### config.mk
export PLATFORM = asap7
export DESIGN_NAME = axis_rr_arbiter
export DESIGN_NICKNAME = d
export VERILOG_FILES = /design/src/rtl/axis_arb_pkg.sv /design/src/rtl/rr_priority_picker.sv /design/src/rtl/axis_rr_arbiter.sv
export SDC_FILE = /design/constraint.sdc
export NUM_CORES = 1
export LEC_CHECK = 0
export ABC_CLOCK_PERIOD_IN_PS = 360
export BUFFER_PORTS_ARGS = -buffer_cell BUFx2_ASAP7_75t_R
export CAP_MARGIN = 20
export CORE_MARGIN = 1
export CORE_UTILIZATION = 48
export CORNER = BC
export DETAILED_ROUTE_END_ITERATION = 10
export PLACE_DENSITY = 0.91
export SYNTH_ARGS = -nofsm -noshare
export SYNTH_HDL_FRONTEND = slang
export SYNTH_SLANG_ARGS = --single-unit
### constraint.sdc
# times in ps, capacitances in fF
create_clock -name clock_i -period 360 [get_ports clock_i]
set_input_delay 108 -clock clock_i [delete_from_list [all_inputs] [get_ports clock_i]]
set_output_delay 108 -clock clock_i [all_outputs]
set_load 2 [all_outputs]
### src/rtl/axis_arb_pkg.sv
// Shared types and the round-robin scan used by the AXI-stream arbiter.
// Supports up to MAX_REQ requesters; the scan wraps modulo the live requester count.
package axis_arb_pkg;

  typedef enum logic {IDLE, GRANT} arb_state_t;

  localparam int unsigned MAX_REQ = 32;
  localparam int unsigned IDX_W   = 5;

  typedef struct packed {
    logic             found;
    logic [IDX_W-1:0] idx;
  } rr_pick_t;

  // Lowest index k >= ptr with req[k] set, wrapping modulo n_req.
  function automatic rr_pick_t rr_next_idx(input logic [MAX_REQ-1:0] req,
                                           input logic [IDX_W-1:0]   ptr,
                                           input int unsigned        n_req);
    rr_pick_t    pick;
    int unsigned k;
    pick = '0;
    for (int unsigned i = 0; i < MAX_REQ; i++) begin
      k = 32'(ptr) + i;
      if (k >= n_req) k = k - n_req;
      if (i < n_req && !pick.found && req[k[IDX_W-1:0]]) begin
        pick.found = 1'b1;
        pick.idx   = k[IDX_W-1:0];
      end
    end
    return pick;
  endfunction

endpackage

### src/rtl/rr_priority_picker.sv
// Combinational round-robin picker: first requester at or after ptr, with wrap.
// N_REQ must be in 2..MAX_REQ.
module rr_priority_picker
  import axis_arb_pkg::*;
#(
  parameter int unsigned N_REQ = 4,
  localparam int unsigned IdxW = $clog2(N_REQ)
) (
  input  logic [N_REQ-1:0] req,
  input  logic [IdxW-1:0]  ptr,
  output logic [IdxW-1:0]  idx,
  output logic             found
);

  logic [MAX_REQ-1:0] req_ext;
  rr_pick_t           pick;

  always_comb begin
    req_ext              = '0;
    req_ext[N_REQ-1:0]   = req;
    pick                 = rr_next_idx(req_ext, IDX_W'(ptr), N_REQ);
    idx                  = IdxW'(pick.idx);
    found                = pick.found;
  end

endmodule

### src/rtl/axis_rr_arbiter.sv
// Round-robin arbiter sharing one AXI-stream slave among N_REQ masters.
// Only the grant is registered; the granted channel is muxed combinationally.
module axis_rr_arbiter
  import axis_arb_pkg::*;
#(
  parameter int unsigned N_REQ      = 4,
  parameter int unsigned DATA_WIDTH = 32,
  parameter int unsigned MAX_BURST  = 16,
  localparam int unsigned IdxW = $clog2(N_REQ),
  localparam int unsigned CntW = $clog2(MAX_BURST + 1)
) (
  input  logic                        clock_i,
  input  logic                        reset_i,
  input  logic [N_REQ-1:0]            s_tvalid_i,
  input  logic [N_REQ*DATA_WIDTH-1:0] s_tdata_i,
  output logic [N_REQ-1:0]            s_tready_o,
  output logic                        m_tvalid_o,
  output logic [DATA_WIDTH-1:0]       m_tdata_o,
  input  logic                        m_tready_i,
  output logic                        grant_valid_o,
  output logic [IdxW-1:0]             grant_idx_o,
  output logic [CntW-1:0]             beat_cnt_o
);

  arb_state_t      state_q, state_d;
  logic [IdxW-1:0] ptr_q, ptr_d;
  logic [IdxW-1:0] grant_q, grant_d;
  logic [CntW-1:0] cnt_q, cnt_d;
  logic [IdxW-1:0] pick_idx;
  logic            pick_found;
  logic [IdxW-1:0] next_ptr;
  logic            last_beat;
  logic            hs;

  rr_priority_picker #(
    .N_REQ (N_REQ)
  ) u_picker (
    .req   (s_tvalid_i),
    .ptr   (ptr_q),
    .idx   (pick_idx),
    .found (pick_found)
  );

  // Explicit wrap keeps non-power-of-2 requester counts legal.
  assign next_ptr  = (grant_q == IdxW'(N_REQ - 1)) ? '0 : grant_q + 1'b1;
  assign last_beat = (cnt_q == CntW'(MAX_BURST - 1));
  assign hs        = m_tvalid_o & m_tready_i;

  always_ff @(posedge clock_i or negedge reset_i) begin
    if (!reset_i) begin
      state_q <= IDLE;
      ptr_q   <= '0;
      grant_q <= '0;
      cnt_q   <= '0;
    end else begin
      state_q <= state_d;
      ptr_q   <= ptr_d;
      grant_q <= grant_d;
      cnt_q   <= cnt_d;
    end
  end

  always_comb begin
    state_d = state_q;
    ptr_d   = ptr_q;
    grant_d = grant_q;
    cnt_d   = cnt_q;
    case (state_q)
      IDLE: begin
        if (pick_found) begin
          grant_d = pick_idx;
          cnt_d   = '0;
          state_d = GRANT;
        end
      end
      GRANT: begin
        // A dropped tvalid means no beat is pending, so releasing is AXI-safe.
        if (!s_tvalid_i[grant_q]) begin
          state_d = IDLE;
          ptr_d   = next_ptr;
        end else if (hs) begin
          cnt_d = cnt_q + 1'b1;
          if (last_beat) begin
            state_d = IDLE;
            ptr_d   = next_ptr;
          end
        end
      end
      default: state_d = IDLE;
    endcase
  end

  always_comb begin
    m_tvalid_o    = 1'b0;
    m_tdata_o     = '0;
    s_tready_o    = '0;
    grant_valid_o = (state_q == GRANT);
    grant_idx_o   = grant_q;
    beat_cnt_o    = cnt_q;
    if (state_q == GRANT) begin
      m_tvalid_o          = s_tvalid_i[grant_q];
      m_tdata_o           = s_tdata_i[grant_q*DATA_WIDTH +: DATA_WIDTH];
      s_tready_o[grant_q] = m_tready_i;
    end
  end

endmodule

==> results of run 1 <==
==> power by group through the flow <==
| stage | clock [W] | combinational (W) | sequential [W] |
|---|---|---|---|
| after floorplan | 0 | 0.000768 | 0.0000797 |
| after global placement | 0 | 0.000917 | 0.0000855 |
| after detailed placement | 0 | 0.000927 | 0.0000865 |
| after CTS | 0.0000251 | 0.000929 | 0.0000858 |
| after global routing | 0.0000265 | 0.000965 | 0.0000875 |
| final | 0.0000252 | 0.000929 | 0.0000862 |
==> path summary, 6_finish.rpt <==
kind / end / slack (ps) / cells after the start
worst max-delay path: m_tdata_o[15] / 19 / 6
min in group asynchronous: beat_cnt_o[4] / 77 / 1
worst min-delay path: beat_cnt_o[4] / 67 / 2
max in group asynchronous: grant_idx_o[0] / 272 / 1
worst min register to register: beat_cnt_o[4] / 67 / 2
worst max register to register: beat_cnt_o[4] / 141 / 4
==> metrics by stage <==
stage	cells	area, um^2	total power (W)	worst slack (ps)
after floorplan	338	34.7	0.000848	73.4
after global placement	549	47.1	0.00100	38.7
after detailed placement	549	47.1	0.00101	36.8
after CTS	552	47.4	0.00104	20.6
after global routing	552	47.4	0.00108	10.2
final	552	47.4	0.00104	18.9
==> flip-flops by register name, summed over array words and instances, names as in the netlist <==
signal and cells:
beat_cnt_o 5, grant_idx_o 2, ptr_q 2, grant_valid_o 1
==> final cells by class <==
| cell class | instances | area [um^2] |
|---|---|---|
| clock buffer | 3 | 0.219 |
| fill | 396 | 20.4 |
| inverter | 16 | 0.787 |
| multi-input combinational | 269 | 26.8 |
| sequential | 10 | 3.79 |
| tap | 60 | 1.75 |
| tie | 10 | 0.437 |
| timing repair buffer | 184 | 13.6 |
==> cell families (layout without fill, tap and decap cells) <==
kind of cell | Yosys count | count (layout) | share of synthesized area [%]
AOI/OAI and AO/OA | 125 | 125 | 39.5
xor gates and xnor gates | 1 | 1 | 0.468
buffers and inverters | 49 | 203 | 10.7
DFF | 10 | 10 | 11.1
other | 1 | 10 | 0.128
and+or+nand+nor | 143 | 143 | 38.2
==> worst min-delay path: stages (launching register included) <==
cell and delay, ps:
DFFASRHQNx1 44, INVx1 13, AO221x2 22
==> routing by layer <==
metal	vias to the layer above	part of all wire, %	routed length, um
M7	-	0	0
M6	0	0	0
M5	0	8.8	95
M4	89	17	187
M3	357	43	465
M2	1858	31	336
M1	1481	-	-
==> placed cells by master (no fill, tap or decap), types with 2 or more instances in the layout <==
cell type / Yosys / layout
AND5x1: 6 / 6
AOI211x1: 3 / 3
AOI221x1: 2 / 2
OA21x2: 3 / 3
AND3x1: 6 / 6
BUFx6f: 5 / 2
AO22x1: 3 / 3
INVx1: 13 / 13
NOR2x1: 3 / 3
BUFx2: 23 / 182
TIEHIx1: 1 / 10
OR4x1: 2 / 2
OR3x1: 3 / 3
AO211x2: 4 / 4
NAND2x1: 5 / 5
OA211x2: 34 / 34
OR2x2: 33 / 33
DFFASRHQNx1: 10 / 10
AND2x2: 74 / 74
BUFx3: 4 / 3
AND4x1: 6 / 6
AO21x1: 71 / 71
AND2x4: 3 / 3
==> summary.md, run 1 <==
| Metric | Value |
|---|---|
| Vias per inst | `6.86` |
| WS Path Type | `reg -> out` |
| Finished Core Util | `69.8%` |
| Hold crit path type | `reg -> reg` |
| Ys flop type | `DFFASRHQNx1` |
| Initial core utilization | `50.5%` |
| Final #Nets | `629` |
| Final setup fails | `0` |
| Yosys warns | `1` |
| Drt pass-1 iters | `4` |
| Setup_tns | `0 ps` |
| Clock Sinks | `10` |
| Cell family with most CP delay | `buffers and inverters` |
| Final Routed Wirelength | `1.09 mm` |
| Gate Count Post-Synth | `329` |
| Unrepaired setup endpoints after global routing | `no` |
| GPL Wtd Cong | `0.615` |
| Clk slew on worst S/H paths | `14 ps` |
| CP bufs+invs | `2` |
| Final Hold Viols | `0` |
| M4 usage | `6.39%` |
| Fin Clk Skew | `1.64 ps` |
| CTS Hold Bufs | `0` |
| CTS resizes | `0` |
| WP data arrival | `233 ps` |
| Ranking of synthesized cells by area | `AND2x2 19%, AO21x1 18%, OA211x2 12%` |
| Combinational fraction of design power | `89.3%` |
| Most common cell in the netlist | `AND2x2` |
| Top cell type's share of synthesized area | `18.9%` |
| Vias in the first global route | `3606` |
| Row cnt | `30` |
| Pwr dens | `22000 nW/um^2` |
| MaxCap Viol Count | `0` |
| CTS Buf Count | `3` |
| Fin crit period | `341 ps` |
| First-pass GRT wire length | `1.68 mm` |
| FMAX | `2930 MHz` |
| Reg2Reg Launch Point | `grant_valid_o` |
| CP startpoint kind | `flop` |
| Outcome | `finished clean` |
| Hold WS | `67.1 ps` |
| Post-DP HPWL | `890 um` |
| Worst Setup End Kind | `output port` |
| M2 usage | `23.6%` |
| Critical path's largest stage delay | `53 ps` |
| Sw power | `0.000460 W` |
| Critical Path RT | `252 ps` |
| Area growth, synth to finish | `38.2%` |
| GRT M3 Usage | `21.5%` |
| Post-route DRC | `0` |
| Crit path cell chain | `BUFx3 -> AND2x2 -> AO21x1 -> OR2x2 -> OA211x2 -> BUFx2` |
| Yosys top cell by area | `AND2x2` |
| Hold Crit Start | `beat_cnt_o[4]` |
| Gr ovfl total | `0` |
| Synth Register Bits | `10` |
| Slew Limit Fails | `0` |
| Crit path from | `grant_idx_o[0]` |
| Sw Share | `44.2%` |
| Synth async-reset ratio | `100%` |
| PortBufs | `179` |
| Vias | `3785` |
| Grt peak-use layer | `M2` |
| Die width | `10.4 um` |
| Synthesized area | `34.3 um^2` |
| Power share of the clock group | `2.4%` |
| Antenna diodes | `0` |
| Slew HR | `67.5%` |
| H-tree Lvls | `1` |
| Post-synthesis sequential area ratio | `11.1%` |
| P_leak | `30.1 nW` |
| Core area | `67.8 um^2` |
| Share of cells above drive strength 1 | `70.3%` |
| Actual slew at the worst max-slew pin | `104 ps` |
| CP Max Fanout | `46` |
| Slowest cell on crit path | `DFFASRHQNx1` |
| Die ar. | `109 um^2` |
| Drt initial violations | `101` |
| CTS tree | `done` |
| Io pins | `180` |
| Pint | `0.000581 W` |
| VDD IR max | `6460 uV` |
| WL/cell | `1.97 um` |
| Synth cell count leaders | `74 x AND2x2, 71 x AO21x1, 34 x OA211x2, 33 x OR2x2, 23 x BUFx2` |
| Pin count of the biggest net entering global routing | `48` |
| DRT antenna net count | `0` |
| Post-synth cell types | `35` |
| Avg Inst Size Synth | `0.104 um^2` |
| Longest Clk Path Bufs | `2` |
| Period utilisation layout | `94.8%` |
| Total track usage | `11.7%` |
| Sequential Power Share | `8.3%` |
| Worst skew pair latency | `29 ps` |
| Die Span Y | `10.4 um` |
| Clk root buf | `BUFx2` |
| Post-CTS setup buffer count | `0` |
Note: power is estimated with default switching activity, not from simulation.
==> run 2: changes to the inputs <==
- CORE_MARGIN: 1 -> 2
==> run 2 against run 1 <==
Critical path depth is the same. Sequential power is 1% lower. Hold slack worse by 0.93 ps.
==> summary.md, run 2 (same netlist as run 1, synthesis figures left out) <==
| Metric | Value |
|---|---|
| Detail Route M4 WL | `261 um (+40%)` |
| Unrepaired setup endpoints after global routing | `no` |
| Cell family with most CP delay | `flip-flops` |
| Crit path cell chain | `BUFx6f -> AND2x2 -> AO21x1 -> OR2x2 -> OA211x2 -> BUFx2` |
| Outcome | `finished clean` |
| Period utilisation layout | `94.4% (-0.35 points)` |
| P_leak | `30.4 nW (+0.99%)` |
| Clk root buf | `BUFx2` |
| CTS resizes | `0 (unchanged)` |
| Slew Limit Fails | `0 (unchanged)` |
| Post-CTS setup buffer count | `0 (unchanged)` |
| Commonest cells after routing, fill and taps aside | `182 x BUFx2, 74 x AND2x2, 71 x AO21x1` |
| Critical path's largest stage delay | `53 ps (about the same)` |
| CTS Buf Count | `3 (unchanged)` |
| DRT antenna net count | `0 (unchanged)` |
| Worst skew pair latency | `30 ps (about the same)` |
| CTS tree | `done` |
| Share of cells above drive strength 1 | `70.5% (+0.18 points)` |
| Wire length on M2 | `352 um (+4.8%)` |
| First-pass GRT wire length | `1.82 mm (+8.7%)` |
| CTS Hold Bufs | `0 (unchanged)` |
| Final Routed Wirelength | `1.25 mm (+16%)` |
| Pin count of the biggest net entering global routing | `72 (+50%)` |
| Core area | `67.8 um^2 (unchanged)` |
| Vias per inst | `6.83 (-0.38%)` |
| Routed M3 length | `511 um (+9.9%)` |
| Hold Crit Start | `beat_cnt_o[2]` |
| H-tree Lvls | `1 (unchanged)` |
| Pwr dens | `22300 nW/um^2 (+1.6%)` |
| CP Max Fanout | `71 (+54%)` |
| Fin crit period | `340 ps (-1.26 ps)` |
| Vias in the first global route | `3523 (-2.3%)` |
| WP data arrival | `232 ps (about the same)` |
| Max reg flops | `5 (unchanged)` |
| Longest Clk Path Bufs | `2 (unchanged)` |
| PortBufs | `179 (unchanged)` |
| Hold Path Depth | `2 (unchanged)` |
| Final Hold Viols | `0 (unchanged)` |
| Die Span Y | `12.4 um (+19%)` |
| Initial core utilization | `50.5% (unchanged)` |
| Area growth, synth to finish | `39.2%` |
| Final #Nets | `631 (+0.32%)` |
| GPL Wtd Cong | `0.605 (-1.7%)` |
| Commonest non-fill, non-tap cell in the layout | `BUFx2` |
| Drt pass-1 iters | `4 (unchanged)` |
| Clk slew on worst S/H paths | `16 ps (+2 ps)` |
| Reg2Reg Launch Point | `grant_valid_o` |
| Gr ovfl total | `0 (unchanged)` |
| Total track usage | `9.32% (-2.4 points)` |
| Slew HR | `67.5% (-0.085 points)` |
| Cell Count, Final, Fillers Out | `555 (+0.54%)` |
| WL/cell | `2.26 um (+15%)` |
| Drt initial violations | `159 (+57%)` |
| Hold path endpoint | `beat_cnt_o[2]` |
| Die ar. | `155 um^2 (+42%)` |
| Critical Path RT | `252 ps (about the same)` |
| Placed Cells | `551 (+0.36%)` |
| Vias | `3791 (+0.16%)` |
| WS Path Type | `reg -> out` |
| R2R cell count | `4 (unchanged)` |
| Fin Clk Skew | `1.72 ps (+0.0767 ps)` |
| Worst Setup End Kind | `output port` |
| Post-route DRC | `0 (unchanged)` |
| Slowest cell on crit path | `DFFASRHQNx1` |
| Row cnt | `30 (unchanged)` |
| VDD IR max | `6850 uV (+6.0%)` |
| Actual slew at the worst max-slew pin | `104 ps (+0.271 ps)` |
| Hold crit path type | `reg -> reg` |
| Die width | `12.4 um (+19%)` |
| FMAX | `2940 MHz (+0.37%)` |
| Antenna diodes | `0 (unchanged)` |
| Setup_tns | `0 ps (unchanged)` |
| Worst R2R End | `beat_cnt_o[4]` |
| CP startpoint kind | `flop` |
| CP bufs+invs | `2 (unchanged)` |
| R2R Setup Slk | `137 ps (-4 ps)` |
| Post-DP HPWL | `1.05 mm (+18%)` |
| Final setup fails | `0 (unchanged)` |
| Clock Sinks | `10 (unchanged)` |
| MaxCap Viol Count | `0 (unchanged)` |
| Io pins | `180 (unchanged)` |
==> run 2: changes by cell type in the layout (fill, tap and decap cells not counted) <==
cell and change:
BUFx3 +2, BUFx8 +1
==> run 2: per-layer routing <==
layer	share of wire [%]	GRT usage [%]	vias to the layer above
M7	0	0	-
M6	0	0	0
M5	10	6.01	0
M4	21	7.82	86
M3	41	16.5	361
M2	28	16.2	1858
M1	-	-	1486
==> run 2: worst min-delay path, stage by stage, from the launching register on <==
cell and delay, ps:
DFFASRHQNx1 50, INVx1 11, AO211x2 17
==> run 2: how the worst max path moves through the flow <==
stage	from	end	slack, ps	cells after the start
after global placement	s_tvalid_i[0]	m_tvalid_o	38	5
after CTS	grant_idx_o[0]	m_tdata_o[16]	26	6
after detailed placement	s_tvalid_i[0]	m_tvalid_o	37	5
final	grant_idx_o[0]	m_tdata_o[0]	20	6
after floorplan	s_tvalid_i[0]	m_tvalid_o	73	4
after global routing	grant_idx_o[0]	m_tdata_o[25]	15	6
==> run 2: power breakdown <==
| group | internal [W] | switching, W |
|---|---|---|
| Sequential | 0.0000590 | 0.0000262 |
| Clock | 0.0000236 | 0.0000159 |
| Combinational | 0.000516 | 0.000425 |
==> run 2: final cells by class <==
cell class                      instances  area [um^2]
Timing Repair Buffer                  186         13.8
Tie cell                               10        0.437
Fill cell                             393         20.1
Clock buffer                            4        0.394
Inverter                               16        0.787
Multi-Input combinational cell        269         26.8
Sequential cell                        10         3.79
Tap cell                               60         1.75
==> run 2: per-stage QoR <==
step | worst slack (ps) | utilization [%] | area (um^2) | power (W) | hold slack [ps]
3_5_place_dp | 36.7 | 69.8 | 47.3 | 0.00103 | 65.0
3_3_place_gp | 38.3 | 69.8 | 47.3 | 0.00102 | 64.8
5_1_grt | 15.2 | 70.4 | 47.7 | 0.00111 | 68.1
2_1_floorplan | 73.4 | - | 34.7 | 0.000848 | 63.3
4_1_cts | 26.1 | 70.4 | 47.7 | 0.00107 | 65.2
6_report | 20.1 | 70.4 | 47.7 | 0.00107 | 66.2
==> run 3: changes to the inputs <==
- ABC_AREA: default -> 1
- CORE_UTILIZATION: 48 -> 45
==> run 3 against run 2 <==
Combinational power down 15%. Count of clock-buffer cells in the layout unchanged. Total power shrank 12%. Register-to-register slack worse by 25 ps. Clock skew rose by 0.057 ps. Final cell count fell by 14%.
==> summary.md, run 3 <==
| Metric | Value |
|---|---|
| Outcome | `finished clean` |
| CTS resizes | `0 (unchanged)` |
| DRT antenna net count | `0 (unchanged)` |
| Synthesized area | `28.1 um^2 (-18%)` |
| Clock Sinks | `10 (unchanged)` |
| Drt initial violations | `115 (-28%)` |
| WL/cell | `2.56 um (+13%)` |
| Synth Register Bits | `10 (unchanged)` |
| Total power draw | `0.000933 W (-12%)` |
| Final #Nets | `555 (-12%)` |
| Post-route DRC | `0 (unchanged)` |
| CTS tree | `done` |
| Combinational fraction of design power | `85.8% (-2.5 points)` |
| VDD IR max | `5710 uV (-17%)` |
| H-tree Lvls | `1 (unchanged)` |
| Worst setup margin | `21.8 ps (+1.69 ps)` |
| Final setup fails | `0 (unchanged)` |
| Final Hold Viols | `0 (unchanged)` |
| Fin Clk Skew | `1.77 ps (+0.0567 ps)` |
| Period utilisation layout | `93.9% (-0.47 points)` |
| Initial core utilization | `47.4% (-3.1 points)` |
| Yosys top cell by area | `AO22x1` |
| Vias in the first global route | `2969 (-16%)` |
| Ys flop type | `DFFASRHQNx1` |
| Setup_tns | `0 ps (unchanged)` |
| Core area | `59.2 um^2 (-13%)` |
| Gate Count Post-Synth | `240 (-27%)` |
| Commonest cells after routing, fill and taps aside | `182 x BUFx2, 64 x AO22x1, 32 x OA21x2` |
| Pwr dens | `21900 nW/um^2 (-1.8%)` |
| R2R cell count | `8 (+4)` |
| WS Path Type | `reg -> out` |
| Row cnt | `28 (-6.7%)` |
| Io pins | `180 (unchanged)` |
| Post-DP HPWL | `1.06 mm (+0.78%)` |
| Worst skew pair latency | `29 ps (about the same)` |
| Fin crit period | `338 ps (-1.69 ps)` |
| First-pass GRT wire length | `1.73 mm (-4.9%)` |
| Yosys warns | `1 (unchanged)` |
| Sw Share | `50.6% (+6.7 points)` |
| Total track usage | `9.81% (+0.48 points)` |
| Area growth, synth to finish | `51.5%` |
| Place WS | `58.3 ps (+21.6 ps)` |
| Vias per inst | `6.93 (+1.4%)` |
| CTS Buf Count | `3 (unchanged)` |
| MaxCap Viol Count | `0 (unchanged)` |
| PortBufs | `179 (unchanged)` |
| Vias | `3290 (-13%)` |
| Most common cell in the netlist | `AO22x1` |
| FMAX | `2960 MHz (+0.50%)` |
| Pin count of the biggest net entering global routing | `37 (-49%)` |
| Actual slew at the worst max-slew pin | `119 ps (+15.1 ps)` |
| CP startpoint kind | `flop` |
| Critical Path RT | `252 ps (about the same)` |
| Ranking of synthesized cells by area | `AO22x1 30%, DFFASRHQNx1 13%, OA21x2 12%` |
| Top cell type's share of synthesized area | `29.9% (+11 points)` |
| Synth async-reset ratio | `100% (unchanged)` |
| Worst Setup End Kind | `output port` |
| Die ar. | `142 um^2 (-8.6%)` |
| Finished Core Util | `71.8% (+1.5 points)` |
| P_leak | `22.4 nW (-26%)` |
| Slew Limit Fails | `0 (unchanged)` |
| Die Span Y | `11.9 um (-4.4%)` |
| Hold Path Depth | `1 (-1)` |
| Post-CTS setup buffer count | `0 (unchanged)` |
| Clk root buf | `BUFx2` |
| Unrepaired setup endpoints after global routing | `no` |
| Longest Clk Path Bufs | `2 (unchanged)` |
| Power share of the clock group | `4.1% (+0.4 points)` |
| CP Max Fanout | `24 (-66%)` |
| Sequential Power Share | `10.1% (+2.1 points)` |
| WP data arrival | `230 ps (-2 ps)` |
| Final Routed Wirelength | `1.21 mm (-3.2%)` |
| Clk slew on worst S/H paths | `15 ps (about the same)` |
| Post-synthesis sequential area ratio | `13.5% (+2.4 points)` |
| Sw power | `0.000472 W (+1.0%)` |
| Synth cell count leaders | `64 x AO22x1, 32 x OA21x2, 29 x NOR2x1, 21 x NAND2x1` |
| Commonest non-fill, non-tap cell in the layout | `BUFx2` |
| CTS Hold Bufs | `0 (unchanged)` |
| Avg Inst Size Synth | `0.117 um^2 (+12%)` |
| Share of cells above drive strength 1 | `57.0% (-13 points)` |
| Hold WS | `38.4 ps (-27.8 ps)` |
| Die width | `11.9 um (-4.4%)` |
| Pint | `0.000461 W (-23%)` |
| Gr ovfl total | `0 (unchanged)` |
| GPL Wtd Cong | `0.604 (-0.17%)` |
| Hold crit path type | `reg -> reg` |
| Antenna diodes | `0 (unchanged)` |
| Drt pass-1 iters | `2 (-2)` |
| Max reg flops | `5 (unchanged)` |
| Post-synth cell types | `24 (-31%)` |
| Slew HR | `62.7% (-4.7 points)` |
==> run 3: cell types whose count changed in the layout (fill, tap and decap cells not counted), sizes merged, moves of 29 or more <==
cell   change
AO21      -67
AO22      +61
OR2       -33
NOR2      +30
AND2      -69
OA21      +29
OA211     -34
==> run 3: worst paths after layout <==
check | start | end | slack [ps]
setup reg to reg | ptr_q[0] | beat_cnt_o[1] | 113
min in group asynchronous | reset_i | beat_cnt_o[2] | 76
setup / recovery | grant_idx_o[0] | m_tdata_o[18] | 22
max in group asynchronous | reset_i | grant_idx_o[1] | 273
hold / removal | beat_cnt_o[2] | beat_cnt_o[2] | 38
hold reg to reg | beat_cnt_o[2] | beat_cnt_o[2] | 38
==> run 3: cell families after synthesis <==
group | count (synthesis) | share of synthesized area [%]
and+or+nand+nor | 67 | 22.9
other | 1 | 0.156
DFF | 10 | 13.5
AOI/OAI and AO/OA | 125 | 53.6
xor gates and xnor gates | 3 | 1.71
buffers and inverters | 34 | 8.10
==> run 3: layout make-up <==
cell class | instances | area [um^2]
inverter | 17 | 0.846
tap | 56 | 1.63
sequential | 10 | 3.79
fill | 316 | 16.7
tie | 10 | 0.437
clock buffer | 4 | 0.394
multi-input combinational | 195 | 22.0
timing repair buffer | 183 | 13.5
==> run 3: metal layers <==
| metal | part of all wire (%) | global-route usage [%] | up-vias | wire length [um] |
|---|---|---|---|---|
| M7 | 0 | 0 | - | 0 |
| M6 | 0 | 0 | 0 | 0 |
| M5 | 9.8 | 4.46 | 0 | 119 |
| M4 | 23 | 6.81 | 82 | 279 |
| M3 | 39 | 17.5 | 335 | 469 |
| M2 | 29 | 19.6 | 1644 | 346 |
| M1 | - | - | 1229 | - |
==> run 3: critical path, stage by stage (launching register included) <==
cell and delay (ps):
DFFASRHQNx1 58, INVx2 15, NOR2x1 29, BUFx3 34
AO22x1 26, OA21x2 18, BUFx2 16
==> run 3: power groups by stage <==
stage / clock network (W) / logic, W / registers (W)
2_1_floorplan: 0 / 0.000628 / 0.0000844
3_3_place_gp: 0 / 0.000794 / 0.0000944
3_5_place_dp: 0 / 0.000802 / 0.0000955
4_1_cts: 0.0000383 / 0.000804 / 0.0000945
5_1_grt: 0.0000400 / 0.000837 / 0.0000961
6_report: 0.0000380 / 0.000801 / 0.0000943
==> run 3: metrics by stage <==
stage / instance area (um^2) / cells
after detailed placement: 42.1 / 471
after global placement: 42.1 / 471
after CTS: 42.5 / 475
final: 42.5 / 475
after floorplan: 28.5 / 249
after global routing: 42.5 / 475
